==> src/rtl/ring_buf_drain.sv <==
// Drains a multi-lane ring-buffer read port into a single valid/ready word stream.
// Lanes are taken as a contiguous valid prefix starting at lane 0 and emitted oldest first.
module ring_buf_drain #(
  parameter int unsigned DATA = 32,
  parameter int unsigned READ = 4,
  parameter bit          ACT  = 1'b1
) (
  input  logic                       clk,
  input  logic                       reset,
  input  logic                       flush,
  input  logic [READ-1:0][DATA-1:0]  rd,
  input  logic [READ-1:0]            rv,
  output logic [READ-1:0]            re,
  output logic [DATA-1:0]            out_data,
  output logic                       out_valid,
  input  logic                       out_ready,
  output logic                       busy
);

  localparam int unsigned CW = $clog2(READ) + 1;
  localparam int unsigned IW = (READ > 1) ? $clog2(READ) : 1;
  localparam logic ENABLE  = ACT ? 1'b1 : 1'b0;
  localparam logic DISABLE = ACT ? 1'b0 : 1'b1;

  localparam logic [0:0] IDLE  = 1'b0;
  localparam logic [0:0] DRAIN = 1'b1;

  logic [0:0]      state_q, state_d;
  logic [CW-1:0]   cnt_q, cnt_d;
  logic [CW-1:0]   idx_q, idx_d;
  logic [DATA-1:0] hold_q [READ];
  logic [DATA-1:0] hold_d [READ];
  logic [CW-1:0]   take;
  logic            stop;
  logic            last;
  logic            load_ok;

  // Lanes after the first non-valid lane are ignored, even if they are valid.
  always_comb begin
    take = '0;
    stop = 1'b0;
    for (int i = 0; i < READ; i++) begin
      if (!stop && (rv[i] == ENABLE)) begin
        take = CW'(i + 1);
      end else begin
        stop = 1'b1;
      end
    end
  end

  assign last      = (idx_q == cnt_q - CW'(1));
  assign out_valid = (state_q == DRAIN);
  assign busy      = out_valid;
  // Reload is allowed when empty or while the final held word is being accepted.
  assign load_ok   = !reset && !flush &&
                     ((state_q == IDLE) || (out_valid && out_ready && last));

  always_comb begin
    for (int i = 0; i < READ; i++) begin
      re[i] = (load_ok && (CW'(i) < take)) ? ENABLE : DISABLE;
    end
  end

  assign out_data = out_valid ? hold_q[idx_q[IW-1:0]] : '0;

  always_comb begin
    state_d = state_q;
    cnt_d   = cnt_q;
    idx_d   = idx_q;
    hold_d  = hold_q;
    if (flush) begin
      state_d = IDLE;
      cnt_d   = '0;
      idx_d   = '0;
    end else if (load_ok && (take != '0)) begin
      for (int i = 0; i < READ; i++) begin
        if (CW'(i) < take) begin
          hold_d[i] = rd[i];
        end
      end
      cnt_d   = take;
      idx_d   = '0;
      state_d = DRAIN;
    end else if (out_valid && out_ready) begin
      if (!last) begin
        idx_d = idx_q + CW'(1);
      end else begin
        state_d = IDLE;
        cnt_d   = '0;
        idx_d   = '0;
      end
    end
  end

  always_ff @(posedge clk or posedge reset) begin
    if (reset) begin
      state_q <= IDLE;
      cnt_q   <= '0;
      idx_q   <= '0;
      for (int i = 0; i < READ; i++) begin
        hold_q[i] <= '0;
      end
    end else begin
      state_q <= state_d;
      cnt_q   <= cnt_d;
      idx_q   <= idx_d;
      hold_q  <= hold_d;
    end
  end

endmodule

==> config.mk <==
export PLATFORM = ihp-sg13g2
export DESIGN_NAME = ring_buf_drain
export DESIGN_NICKNAME = d
export VERILOG_FILES = /design/src/rtl/ring_buf_drain.sv
export SDC_FILE = /design/constraint.sdc
export NUM_CORES = 1
export LEC_CHECK = 0
export BUFFER_PORTS_ARGS = -buffer_cell sg13g2_buf_4
export CAP_MARGIN = 30
export CORE_ASPECT_RATIO = 0.5
export CORE_MARGIN = 24
export CORE_UTILIZATION = 55
export DETAILED_ROUTE_END_ITERATION = 10
export PLACE_DENSITY = 0.85
export SLEW_MARGIN = 20
export SYNTH_ARGS = -nofsm -noshare
export SYNTH_HDL_FRONTEND = slang
export SYNTH_SLANG_ARGS = --single-unit
==> constraint.sdc <==
create_clock -name clk -period 5.2 [get_ports clk]
set_input_delay 0.52 -clock clk [delete_from_list [all_inputs] [get_ports clk]]
set_output_delay 0.52 -clock clk [all_outputs]
set_load 0.02 [all_outputs]
# Word-level counts from Yosys, hierarchy flattened
# Index checks and enable logic that the tools add are counted.
op_classes:
  bitwise_logic: 3
  reduce_logical: 25
  addsub: 2
  n_lt_le_gt_ge: 5
  mux: 27
  eq_ne: 1
op_table:
  columns: ["op", "n"]
  rows:
  - ["$mux W32", 3]
  - ["$bmux W32 S2", 1]
  - ["$mux W3", 9]
  - ["$logic_and A1 B1 Y1", 12]
  - ["$mux W1", 12]
  - ["$reduce_and A3 Y1", 4]
  - ["$reduce_bool A3 Y1", 3]
  - ["$lt A1 B3 Y1 const A", 2]
  - ["$lt A2 B3 Y1 const A", 2]
  - ["$logic_not A1 Y1", 4]
  - ["$mux W2", 2]
  - ["$add A3 B1 Y3 const B", 1]
  - ["$eq A3 B3 Y1", 1]
  - ["$ge A3 B3 Y1 const B", 1]
  - ["$not A2 Y3", 1]
  - ["$sub A3 B1 Y3 const B", 1]
  - ["$not A1 Y1", 2]
  - ["$reduce_and A2 Y1", 1]
  - ["$logic_or A1 B1 Y1", 1]
totals:
  input_bits: 136
  out_inout_bits: 38
  word_cells: 70
  ff_bits: 135

# Longest topological paths before layout
# Gate-level depths: netlist (run 1).
logic_depth:
  word_depth: 12
  ltp_mapped: 9
  depth_no_buf: 5

# Worst setup path before layout (run 1)
# Ideal clock, no wire load.
synth_path:
  kind: "input port to output port"
  from: "in flush"
  to: "out re[3]"
  stages: 8
  required_time_ns: 4.680
  n_path_buf: 4
  t_arrival_ns: 1.319
  path_slack_ns: 3.361
  path_cell_list: "buf_2 nor2_1 and3_1 nand2b_1 a21oi_2 buf_8 buf_16 buf_1"
synth_between:
  elab_chain_cells: 5
synth_lines:
  columns: ["element", "line_no", "rtl"]
  rows:
  - ["start: declaration", "10", "input logic flush,"]
  - ["$logic_not A1 Y1", "55", "assign load_ok = !reset && !flush &&"]
  - ["$logic_and A1 B1 Y1 (2 in series)", "55", null]
  - ["$logic_and A1 B1 Y1", "60", "re[i] = (load_ok && (CW'(i) < take)) ? ENABLE : DISABLE;"]
  - ["$mux W1", "60", null]
  - ["end: declaration", "13", "output logic [READ-1:0] re,"]
# No other way between the ends.

# Worst setup path after layout (run 1)
layout_path:
  from: "reg idx_q[0]"
  to: "out re[3]"
layout_between:
  elab_chain_cells: 6
layout_lines:
  columns: ["element", "line_no", "rtl"]
  rows:
  - ["start: declaration", "30", "logic [CW-1:0] idx_q, idx_d;"]
  - ["start signal: assignment", "106", "idx_q <= idx_d;"]
  - ["$eq A3 B3 Y1", "51", "assign last = (idx_q == cnt_q - CW'(1));"]
  - ["$logic_and A1 B1 Y1", "56", "((state_q == IDLE) || (out_valid && out_ready && last));"]
  - ["$logic_or A1 B1 Y1", "56", null]
  - ["$logic_and A1 B1 Y1", "55", null]
  - ["$logic_and A1 B1 Y1", "60", null]
  - ["$mux W1", "60", null]
# No other way between the ends.

==> impl_metrics.py, run 1 <==
metrics = {
    "status": {
        "status": "finished, violations left",
        "violations": "max-fanout violations",
    },
    "logic_synthesis": {
        "synth.net_count": 555,
        "netlist_area_um2": 11910,
        "synth_cells": 419,
        "synthDistinctLibCells": 28,
        "syn_area_per_cell_um2": 28.42,
        "seq_area_frac_synth": 0.5553,
        "yosys_warnings": 1,
        "synth-seq-cells": 135,
    },
    "power_and_ir_drop": {
        "power_density_nw_per_um2": 222.8,
        "leakagePower_nw": 479.9,
        "irDropWorstVdd_v": 0.002860,
    },
    "global_route": {
        "grt_pass1_wl_um": 39290,
        "grt_overflow_total": 0,
        "grt_start_max_net_pins": 17,
        "grt_use_metal2": 0.2496,
        "top_usage_layer": "Metal2",
        "grt_util_all_layers": 0.09094,
        "metal3_usage": 0.1248,
        "antenna_found_initial": 0,
        "grt_pass1_vias": 4687,
        "metal4_usage": 0.002873,
    },
    "finish": {
        "drive_gt1_frac": 0.3463,
        "final_cell_mix": "buf_4, dfrbpq_1, mux2_1",
        "num_antenna_cells": 0,
        "final_nets": 801,
        "stdcell_area_um2": 15510,
        "fillers": 693,
        "area_growth_pct": 30.21,
        "fin_util": 0.7592,
        "final_common_cell": "buf_4",
    },
    "clocking": {
        "cts_hold_buffers": 0,
        "clock-sinks": 135,
        "post-cts-setup-buffers": 0,
        "cts_resized": 0,
        "clk_pin_slew_ps": 20,
        "insertion_delay_ps": 360,
        "cts_root_buffer": "buf_8",
        "cts_buffers": 49,
        "clk_path_buf_depth": 3,
        "cts_tree": "built",
        "htreeDepth": 5,
    },
    "setup_path": {
        "cp.arrival_ps": 1990,
        "worstSetupPathType": "flop to primary output",
        "cp_max_fo": 8,
        "crit_required_ps": 4680,
        "worstRegToRegCells": 9,
        "worstSetupEndpointType": "primary output",
        "start_kind": "flop",
    },
    "drt": {
        "detail_route.iter0.violations": 221,
        "ant_nets": 0,
        "drc": 0,
        "vias": 4258,
        "wl_per_cell_um": 39.83,
        "firstDrtPassIters": 4,
        "vias_per_cell": 6.355,
        "totalWireLength_um": 26690,
    },
    "die": {
        "rows": 26,
        "die_y_um": 152.1,
        "dieArea_um2": 38940,
        "nWellTaps": 0,
        "initial_core_util": 0.5831,
        "ioPinCount": 174,
        "die_w_um": 256.1,
        "core_area_um2": 20430,
    },
    "placed_design": {
        "portBuffers": 173,
        "dp_hpwl_um": 20700,
        "place_area_um2": 13970,
        "place_congestion": 0.5120,
    },
    "timing": {
        "setup_viol": 0,
        "finalSetupTns_ps": 0,
        "drv_fanout": 1,
        "tightestPinTransition_ps": 408.5,
        "slew_violations": 0,
        "slew-limit-headroom": 0.8371,
        "fmax_mhz": 398.6,
        "finalHoldViolations": 0,
        "skew_ps": 5.207,
        "fin_crit_sh": 0.4825,
        "period_needed_ps": 2509,
        "grt_setup_unrepaired": "false",
    },
    "flow_run": {
        "drv_cap": 0,
    },
    "min_path": {
        "hold_depth": 1,
        "hp-class": "flop to flop",
    },
}
-- critical path, cell delays in order (launching register included) --
cell and delay, ps:
dfrbpq_1 350, buf_1 310, nor2b_1 160, a221oi_1 110, or3_1 290, a21oi_2 220, buf_4 180
-- power breakdown --
part	switching, mW	internal [mW]
clock network	0.383	0.914
registers	0.0888	1.70
logic	0.116	0.250
total	0.587	2.87
-- kinds of logic (layout without fill, tap and decap cells) --
| logic type | count (synthesis) | after routing | synth area share |
|---|---|---|---|
| mux | 161 | 161 | 0.2997 |
| flops | 135 | 135 | 0.5553 |
| simple gates | 65 | 65 | 0.05012 |
| xor+xnor | 4 | 4 | 0.004875 |
| compound gates | 15 | 15 | 0.01554 |
| buf+inv | 39 | 290 | 0.07450 |
-- registers in the layout (all words and copies together) (netlist names) --
name and count:
hold_q 128, busy 1, cnt_q 3, idx_q 3
-- final cells by class --
type / count / area (um2) / share of cell area
Sequential cell: 135 / 6613 / 0.4265
Multi-Input combinational cell: 245 / 4409 / 0.2843
Timing Repair Buffer: 228 / 2910 / 0.1877
Clock buffer: 49 / 1504 / 0.09699
Clock inverter: 7 / 38.10 / 0.002457
Inverter: 6 / 32.66 / 0.002106
-- final timing paths --
| path | startpoint | slack [ps] | end |
|---|---|---|---|
| min in group asynchronous | reset | 530 | busy$_DFFE_PP0P_ |
| max reg2reg | idx_q[0]$_DFFE_PP0P_ | 2720 | hold_q[53]$_DFFE_PP0P_ |
| max | idx_q[0]$_DFFE_PP0P_ | 2690 | re[3] |
| max in group asynchronous | reset | 3380 | hold_q[44]$_DFFE_PP0P_ |
| min reg2reg | hold_q[80]$_DFFE_PP0P_ | 310 | hold_q[80]$_DFFE_PP0P_ |
| min | hold_q[80]$_DFFE_PP0P_ | 310 | hold_q[80]$_DFFE_PP0P_ |
-- cell usage after synthesis (all sizes together) --
cell type / instances / area share
nand4: 1 / 0.00091
a221oi: 2 / 0.0024
nand2b: 5 / 0.0038
and2: 34 / 0.026
nor3: 4 / 0.0030
xnor2: 3 / 0.0037
inv: 6 / 0.0027
or4: 2 / 0.0024
nor2b: 4 / 0.0030
nor2: 4 / 0.0024
mux2: 129 / 0.20
dfrbpq: 135 / 0.56
o21ai: 4 / 0.0030
or3: 1 / 0.0011
a21oi: 6 / 0.0069
and3: 2 / 0.0021
nor4: 1 / 0.00091
nand3: 1 / 0.00076
xor2: 1 / 0.0012
a21o: 3 / 0.0032
mux4: 32 / 0.10
buf: 33 / 0.072
nand2: 6 / 0.0037
-- stage by stage --
step	cells	power (mW)	worst slack, ps	hold WS (ps)
finish	670	3.455	2691	314.6
global route	670	3.561	2558	312.3
CTS	670	3.459	2680	317.4
detailed placement	614	2.162	2761	310.4
global placement	614	2.148	2823	307.9
floorplan	419	2.024	2166	298.5
-- per-layer routing --
metal   share of wire  wire length [um]
Metal2           0.60             16080
Metal3           0.38             10070
Metal4          0.020               543
Metal5              0                 0
No activity file was read; power rests on OpenSTA's default activity.
==> run 2, diff against run 1 <==
- CORE_UTILIZATION: 55 -> 49
- PLACE_DENSITY: 0.85 -> 0.8
- clock period: 5.2 -> 2.1 ns (I/O delays scaled with it)
==> run 2 against run 1 <==
The flow still finishes with violations (max-fanout violations). Sequential power rose by 150%. Sequential share of layout area fell by 0.37 points. Global-route usage shrank 0.93 points.
==> impl_metrics.py, run 2 (synthesis results as in run 1) <==
metrics = {
    "placed_design": {
        "portBuffers": 173,
        "place_congestion": 0.4909,
        "place_area_um2": 14050,
        "dp_hpwl_um": 20500,
        "pre_cts_slack_ps": 334.3,
        "dp.cells": 622,
    },
    "setup_path": {
        "crit_chain": "nor2b_1, a221oi_1, or3_2, a21oi_2, buf_2, buf_4",
        "cp_slowest_cell": "or3_2",
        "crit_required_ps": 1890,
        "r2r_end": "hold_q[52]$_DFFE_PP0P_",
        "cp_max_fo": 8,
        "worstSetupPathType": "flop to primary output",
        "crit_cells": 6,
        "r2r_start": "idx_q[0]$_DFFE_PP0P_",
        "cp_num_buf_inv": 2,
        "worstSetupEndpointType": "primary output",
        "crit_start": "idx_q[0]$_DFFE_PP0P_",
        "cp_top_family": "simple AND/OR/NAND/NOR gates",
        "r2r_setup_slack_ps": 290,
        "worstRegToRegCells": 7,
        "slowest_delay_ps": 300,
        "cp-endpoint": "re[3]",
        "start_kind": "flop",
        "cp.arrival_ps": 1760,
    },
    "die": {
        "die_y_um": 158.2,
        "core_area_um2": 23320,
        "rows": 28,
        "dieArea_um2": 42480,
        "nWellTaps": 0,
        "die_w_um": 268.5,
        "ioPinCount": 174,
        "initial_core_util": 0.5107,
    },
    "drt": {
        "totalWireLength_um": 26340,
        "detail_route.iter0.violations": 237,
        "wl_per_cell_um": 38.57,
        "ant_nets": 0,
        "firstDrtPassIters": 4,
        "drc": 0,
        "vias": 4269,
        "vias_per_cell": 6.250,
    },
    "timing": {
        "worst_slack_ps": 132.6,
        "skew_ps": 7.825,
        "period_needed_ps": 1967,
        "tightestPinTransition_ps": 304.7,
        "setup_viol": 0,
        "finalHoldViolations": 0,
        "slew-limit-headroom": 0.8785,
        "fin_hold_ws_ps": 32.00,
        "slew_violations": 0,
        "fmax_mhz": 508.3,
        "fin_crit_sh": 0.9369,
        "drv_fanout": 1,
        "grt_setup_unrepaired": "false",
        "finalSetupTns_ps": 0,
    },
    "clocking": {
        "clk_path_buf_depth": 3,
        "clock-sinks": 135,
        "cts_buffers": 49,
        "htreeDepth": 5,
        "cts_hold_buffers": 0,
        "clk_pin_slew_ps": 20,
        "cts_tree": "built",
        "insertion_delay_ps": 370,
        "cts_root_buffer": "buf_8",
    },
    "finish": {
        "area_growth_pct": 31.35,
        "num_antenna_cells": 0,
        "largest_reg_flops": 128,
        "largest_registers": "hold_q: 128 flops, cnt_q: 3 flops, idx_q: 3 flops",
        "ff_latch_area_um2": 6613,
        "fin_util": 0.6709,
        "final_nets": 814,
        "final_cell_mix": "buf_4, dfrbpq_1, mux2_1",
        "final_common_cell": "buf_4",
        "multi_input_area_um2": 4411,
        "fillers": 981,
        "drive_gt1_frac": 0.3602,
        "fin_cells": 683,
        "stdcell_area_um2": 15640,
        "regMostFlops": "hold_q",
    },
    "global_route": {
        "grt_overflow_total": 0,
        "grt_start_max_net_pins": 17,
        "grt_pass1_wl_um": 38630,
        "grt_pass1_vias": 4817,
        "antenna_found_initial": 0,
        "grt_util_all_layers": 0.08166,
    },
    "status": {
        "status": "finished, violations left",
        "violations": "max-fanout violations",
    },
    "min_path": {
        "hp-class": "input port to flop",
    },
    "power_and_ir_drop": {
        "leakagePower_nw": 641.3,
        "irDropWorstVdd_v": 0.005708,
        "power_density_nw_per_um2": 546.2,
        "total_power_mw": 8.545,
    },
    "flow_run": {
        "drv_cap": 0,
    },
}
-- run 2: changes by cell type in the layout (fill, tap and decap cells not counted) --
cell   delta
inv_1     -1
or3_1     -1
or3_2     +1
inv_2     +1
buf_4     +3
buf_1     +1
buf_2     +9
-- run 2: per-layer routing --
metal	wire [um]	up-vias	track usage
Metal1	-	2194	-
Metal2	15910	2027	0.2290
Metal3	9872	48	0.1130
Metal4	558	0	0
Metal5	0	-	0
-- run 2: final cells by class --
| type | count | share of cell area |
|---|---|---|
| inverters | 6 | 0.002204 |
| flip-flops and latches | 135 | 0.4228 |
| clock buffers | 49 | 0.09615 |
| repair buffers | 241 | 0.1945 |
| clock inverters | 7 | 0.002436 |
| multi-input cells | 245 | 0.2820 |
-- run 2: worst min-delay path by stage --
stage	from	end	slack (ps)	cells after the start
after floorplan	hold_q[72]$_DFFE_PP0P_	hold_q[72]$_DFFE_PP0P_	300	1
after global placement	hold_q[105]$_DFFE_PP0P_	hold_q[105]$_DFFE_PP0P_	310	1
after detailed placement	hold_q[44]$_DFFE_PP0P_	hold_q[44]$_DFFE_PP0P_	310	1
after CTS	flush	busy$_DFFE_PP0P_	10	2
after global routing	flush	busy$_DFFE_PP0P_	7	2
final	flush	busy$_DFFE_PP0P_	30	2
-- run 2: what timing repair did --
item,in CTS,in global routing
pin swaps,0,3
hold endpoints to repair,0,0
endpoints found under the setup margin,10,13
gates cloned,0,0
gates resized for setup,3,3
setup buffers,0,5
-- run 2: where the power goes --
group	internal (mW)	switching, mW
sequential	4.22	0.199
clock	2.26	0.955
combinational	0.623	0.285
total	7.10	1.44
==> run 3, diff against run 2 <==
- RECOVER_POWER: default -> 100
==> run 3 against run 2 <==
The flow still finishes with violations (max-fanout violations). Register-to-register slack got worse by 20 ps. Sequential power hardly changed. Hold slack gained 1.1 ps. Worst setup slack improved by 15 ps. Via count up 0.80%. Non-clock buffer count unchanged. Routed wire length about the same. Largest cell class unchanged. Largest power group unchanged. Highest routed layer unchanged.
==> impl_metrics.py, run 3 (synthesis results as in run 1) <==
metrics = {
    "status": {
        "status": "finished, violations left",
        "violations": "max-fanout violations",
    },
    "setup_path": {
        "cp_top_family": "buffers and inverters",
        "slowest_delay_ps": 300,
        "r2r_setup_slack_ps": 270,
        "worstSetupPathType": "flop to primary output",
        "worstSetupEndpointType": "primary output",
        "start_kind": "flop",
        "worstRegToRegCells": 8,
        "crit_top_cell": "buf_1",
        "cp_num_buf_inv": 4,
        "crit_cells": 6,
        "crit_required_ps": 1890,
        "crit_chain": "buf_1, buf_2, buf_1, mux4_1, and2_1, buf_1",
        "cp.arrival_ps": 1740,
        "cp_slowest_cell": "mux4_1",
        "cp_max_fo": 7,
    },
    "placed_design": {
        "place_congestion": 0.4909,
        "dp_hpwl_um": 20500,
        "portBuffers": 173,
    },
    "die": {
        "die_w_um": 268.5,
        "dieArea_um2": 42480,
        "die_y_um": 158.2,
        "rows": 28,
        "ioPinCount": 174,
        "core_area_um2": 23320,
        "nWellTaps": 0,
        "initial_core_util": 0.5107,
    },
    "clocking": {
        "insertion_delay_ps": 370,
        "cts_hold_buffers": 0,
        "cts_tree": "built",
        "clk_pin_slew_ps": 20,
        "clock-sinks": 135,
        "cts_buffers": 49,
        "htreeDepth": 5,
        "clk_path_buf_depth": 3,
        "cts_root_buffer": "buf_8",
    },
    "flow_run": {
        "drv_cap": 0,
    },
    "timing": {
        "fin_crit_sh": 0.9298,
        "skew_ps": 6.894,
        "grt_setup_unrepaired": "false",
        "setup_viol": 0,
        "slew_violations": 0,
        "period_needed_ps": 1953,
        "drv_fanout": 1,
        "finalSetupTns_ps": 0,
        "slew-limit-headroom": 0.8802,
        "fmax_mhz": 512.1,
        "tightestPinTransition_ps": 300.4,
        "finalHoldViolations": 0,
    },
    "finish": {
        "final_cell_mix": "buf_4, dfrbpq_1, mux2_1",
        "fin_util": 0.6591,
        "drive_gt1_frac": 0.2987,
        "regMostFlops": "hold_q",
        "largest_registers": "hold_q: 128 flops, cnt_q: 3 flops, idx_q: 3 flops",
        "num_antenna_cells": 0,
        "final_nets": 814,
        "largest_reg_flops": 128,
        "area_growth_pct": 29.05,
        "final_common_cell": "buf_4",
    },
    "min_path": {
        "hold_depth": 2,
        "hp-class": "input port to flop",
    },
    "global_route": {
        "grt_pass1_wl_um": 38630,
        "grt_start_max_net_pins": 17,
        "grt_util_all_layers": 0.08166,
        "antenna_found_initial": 0,
        "grt_pass1_vias": 4817,
        "grt_overflow_total": 0,
    },
    "power_and_ir_drop": {
        "irDropWorstVdd_v": 0.005716,
        "swShare": 0.1683,
        "p_comb_frac": 0.102,
        "netSwitchingPower_mw": 1.431,
        "pwr-share-clk": 0.378,
        "leakagePower_nw": 648.4,
        "seq_power_share": 0.520,
        "power_density_nw_per_um2": 553.1,
        "p_int_mw": 7.069,
    },
    "drt": {
        "detail_route.iter0.violations": 264,
        "totalWireLength_um": 26340,
        "vias_per_cell": 6.300,
        "vias": 4303,
        "ant_nets": 0,
        "firstDrtPassIters": 4,
        "wl_per_cell_um": 38.56,
        "drc": 0,
    },
}
==> run 3: layout make-up <==
type	instances	area, um2
inverter	6	32.66
fill	1006	7949
sequential	135	6613
timing repair buffer	241	2776
clock inverter	7	38.10
multi-input combinational	245	4405
clock buffer	49	1504
==> run 3: layer usage <==
metal,up-vias,GRT usage,wire length [um]
Metal5,-,0,0
Metal4,0,0,774
Metal3,78,0.1130,9884
Metal2,2031,0.2290,15680
Metal1,2194,-,-
==> run 3: power by group through the flow <==
stage | logic, mW | registers [mW] | clock network (mW)
floorplan | 0.623 | 4.37 | 0
global placement | 0.886 | 4.43 | 0
detailed placement | 0.903 | 4.44 | 0
CTS | 0.913 | 4.42 | 3.23
global route | 0.940 | 4.46 | 3.37
finish | 0.867 | 4.42 | 3.22
==> run 3: worst paths after layout <==
check / startpoint / endpoint
max in group asynchronous: reset / hold_q[40]$_DFFE_PP0P_
max: idx_q[0]$_DFFE_PP0P_ / out_data[31]
max reg2reg: idx_q[0]$_DFFE_PP0P_ / hold_q[88]$_DFFE_PP0P_
min reg2reg: hold_q[110]$_DFFE_PP0P_ / hold_q[110]$_DFFE_PP0P_
min in group asynchronous: reset / hold_q[124]$_DFFE_PP0P_
min: flush / busy$_DFFE_PP0P_
==> run 3: what timing repair did <==
action | in CTS | in global routing
pin swaps | 0 | 3
cloned | 0 | 0
setup buffers | 0 | 5
resized for setup | 3 | 3
setup endpoints to repair | 10 | 13
==> run 3: stage by stage <==
stage / power [mW] / area [um2] / cells / hold slack, ps / setup slack (ps)
global placement: 5.319 / 14050 / 622 / 308.0 / 387.6
finish: 8.501 / 15370 / 683 / 33.14 / 147.4
floorplan: 4.993 / 11910 / 419 / 298.5 / 503.0
global route: 8.775 / 15370 / 683 / 6.738 / 9.374
CTS: 8.566 / 15600 / 678 / 10.25 / 16.24
detailed placement: 5.345 / 14050 / 622 / 309.9 / 334.3
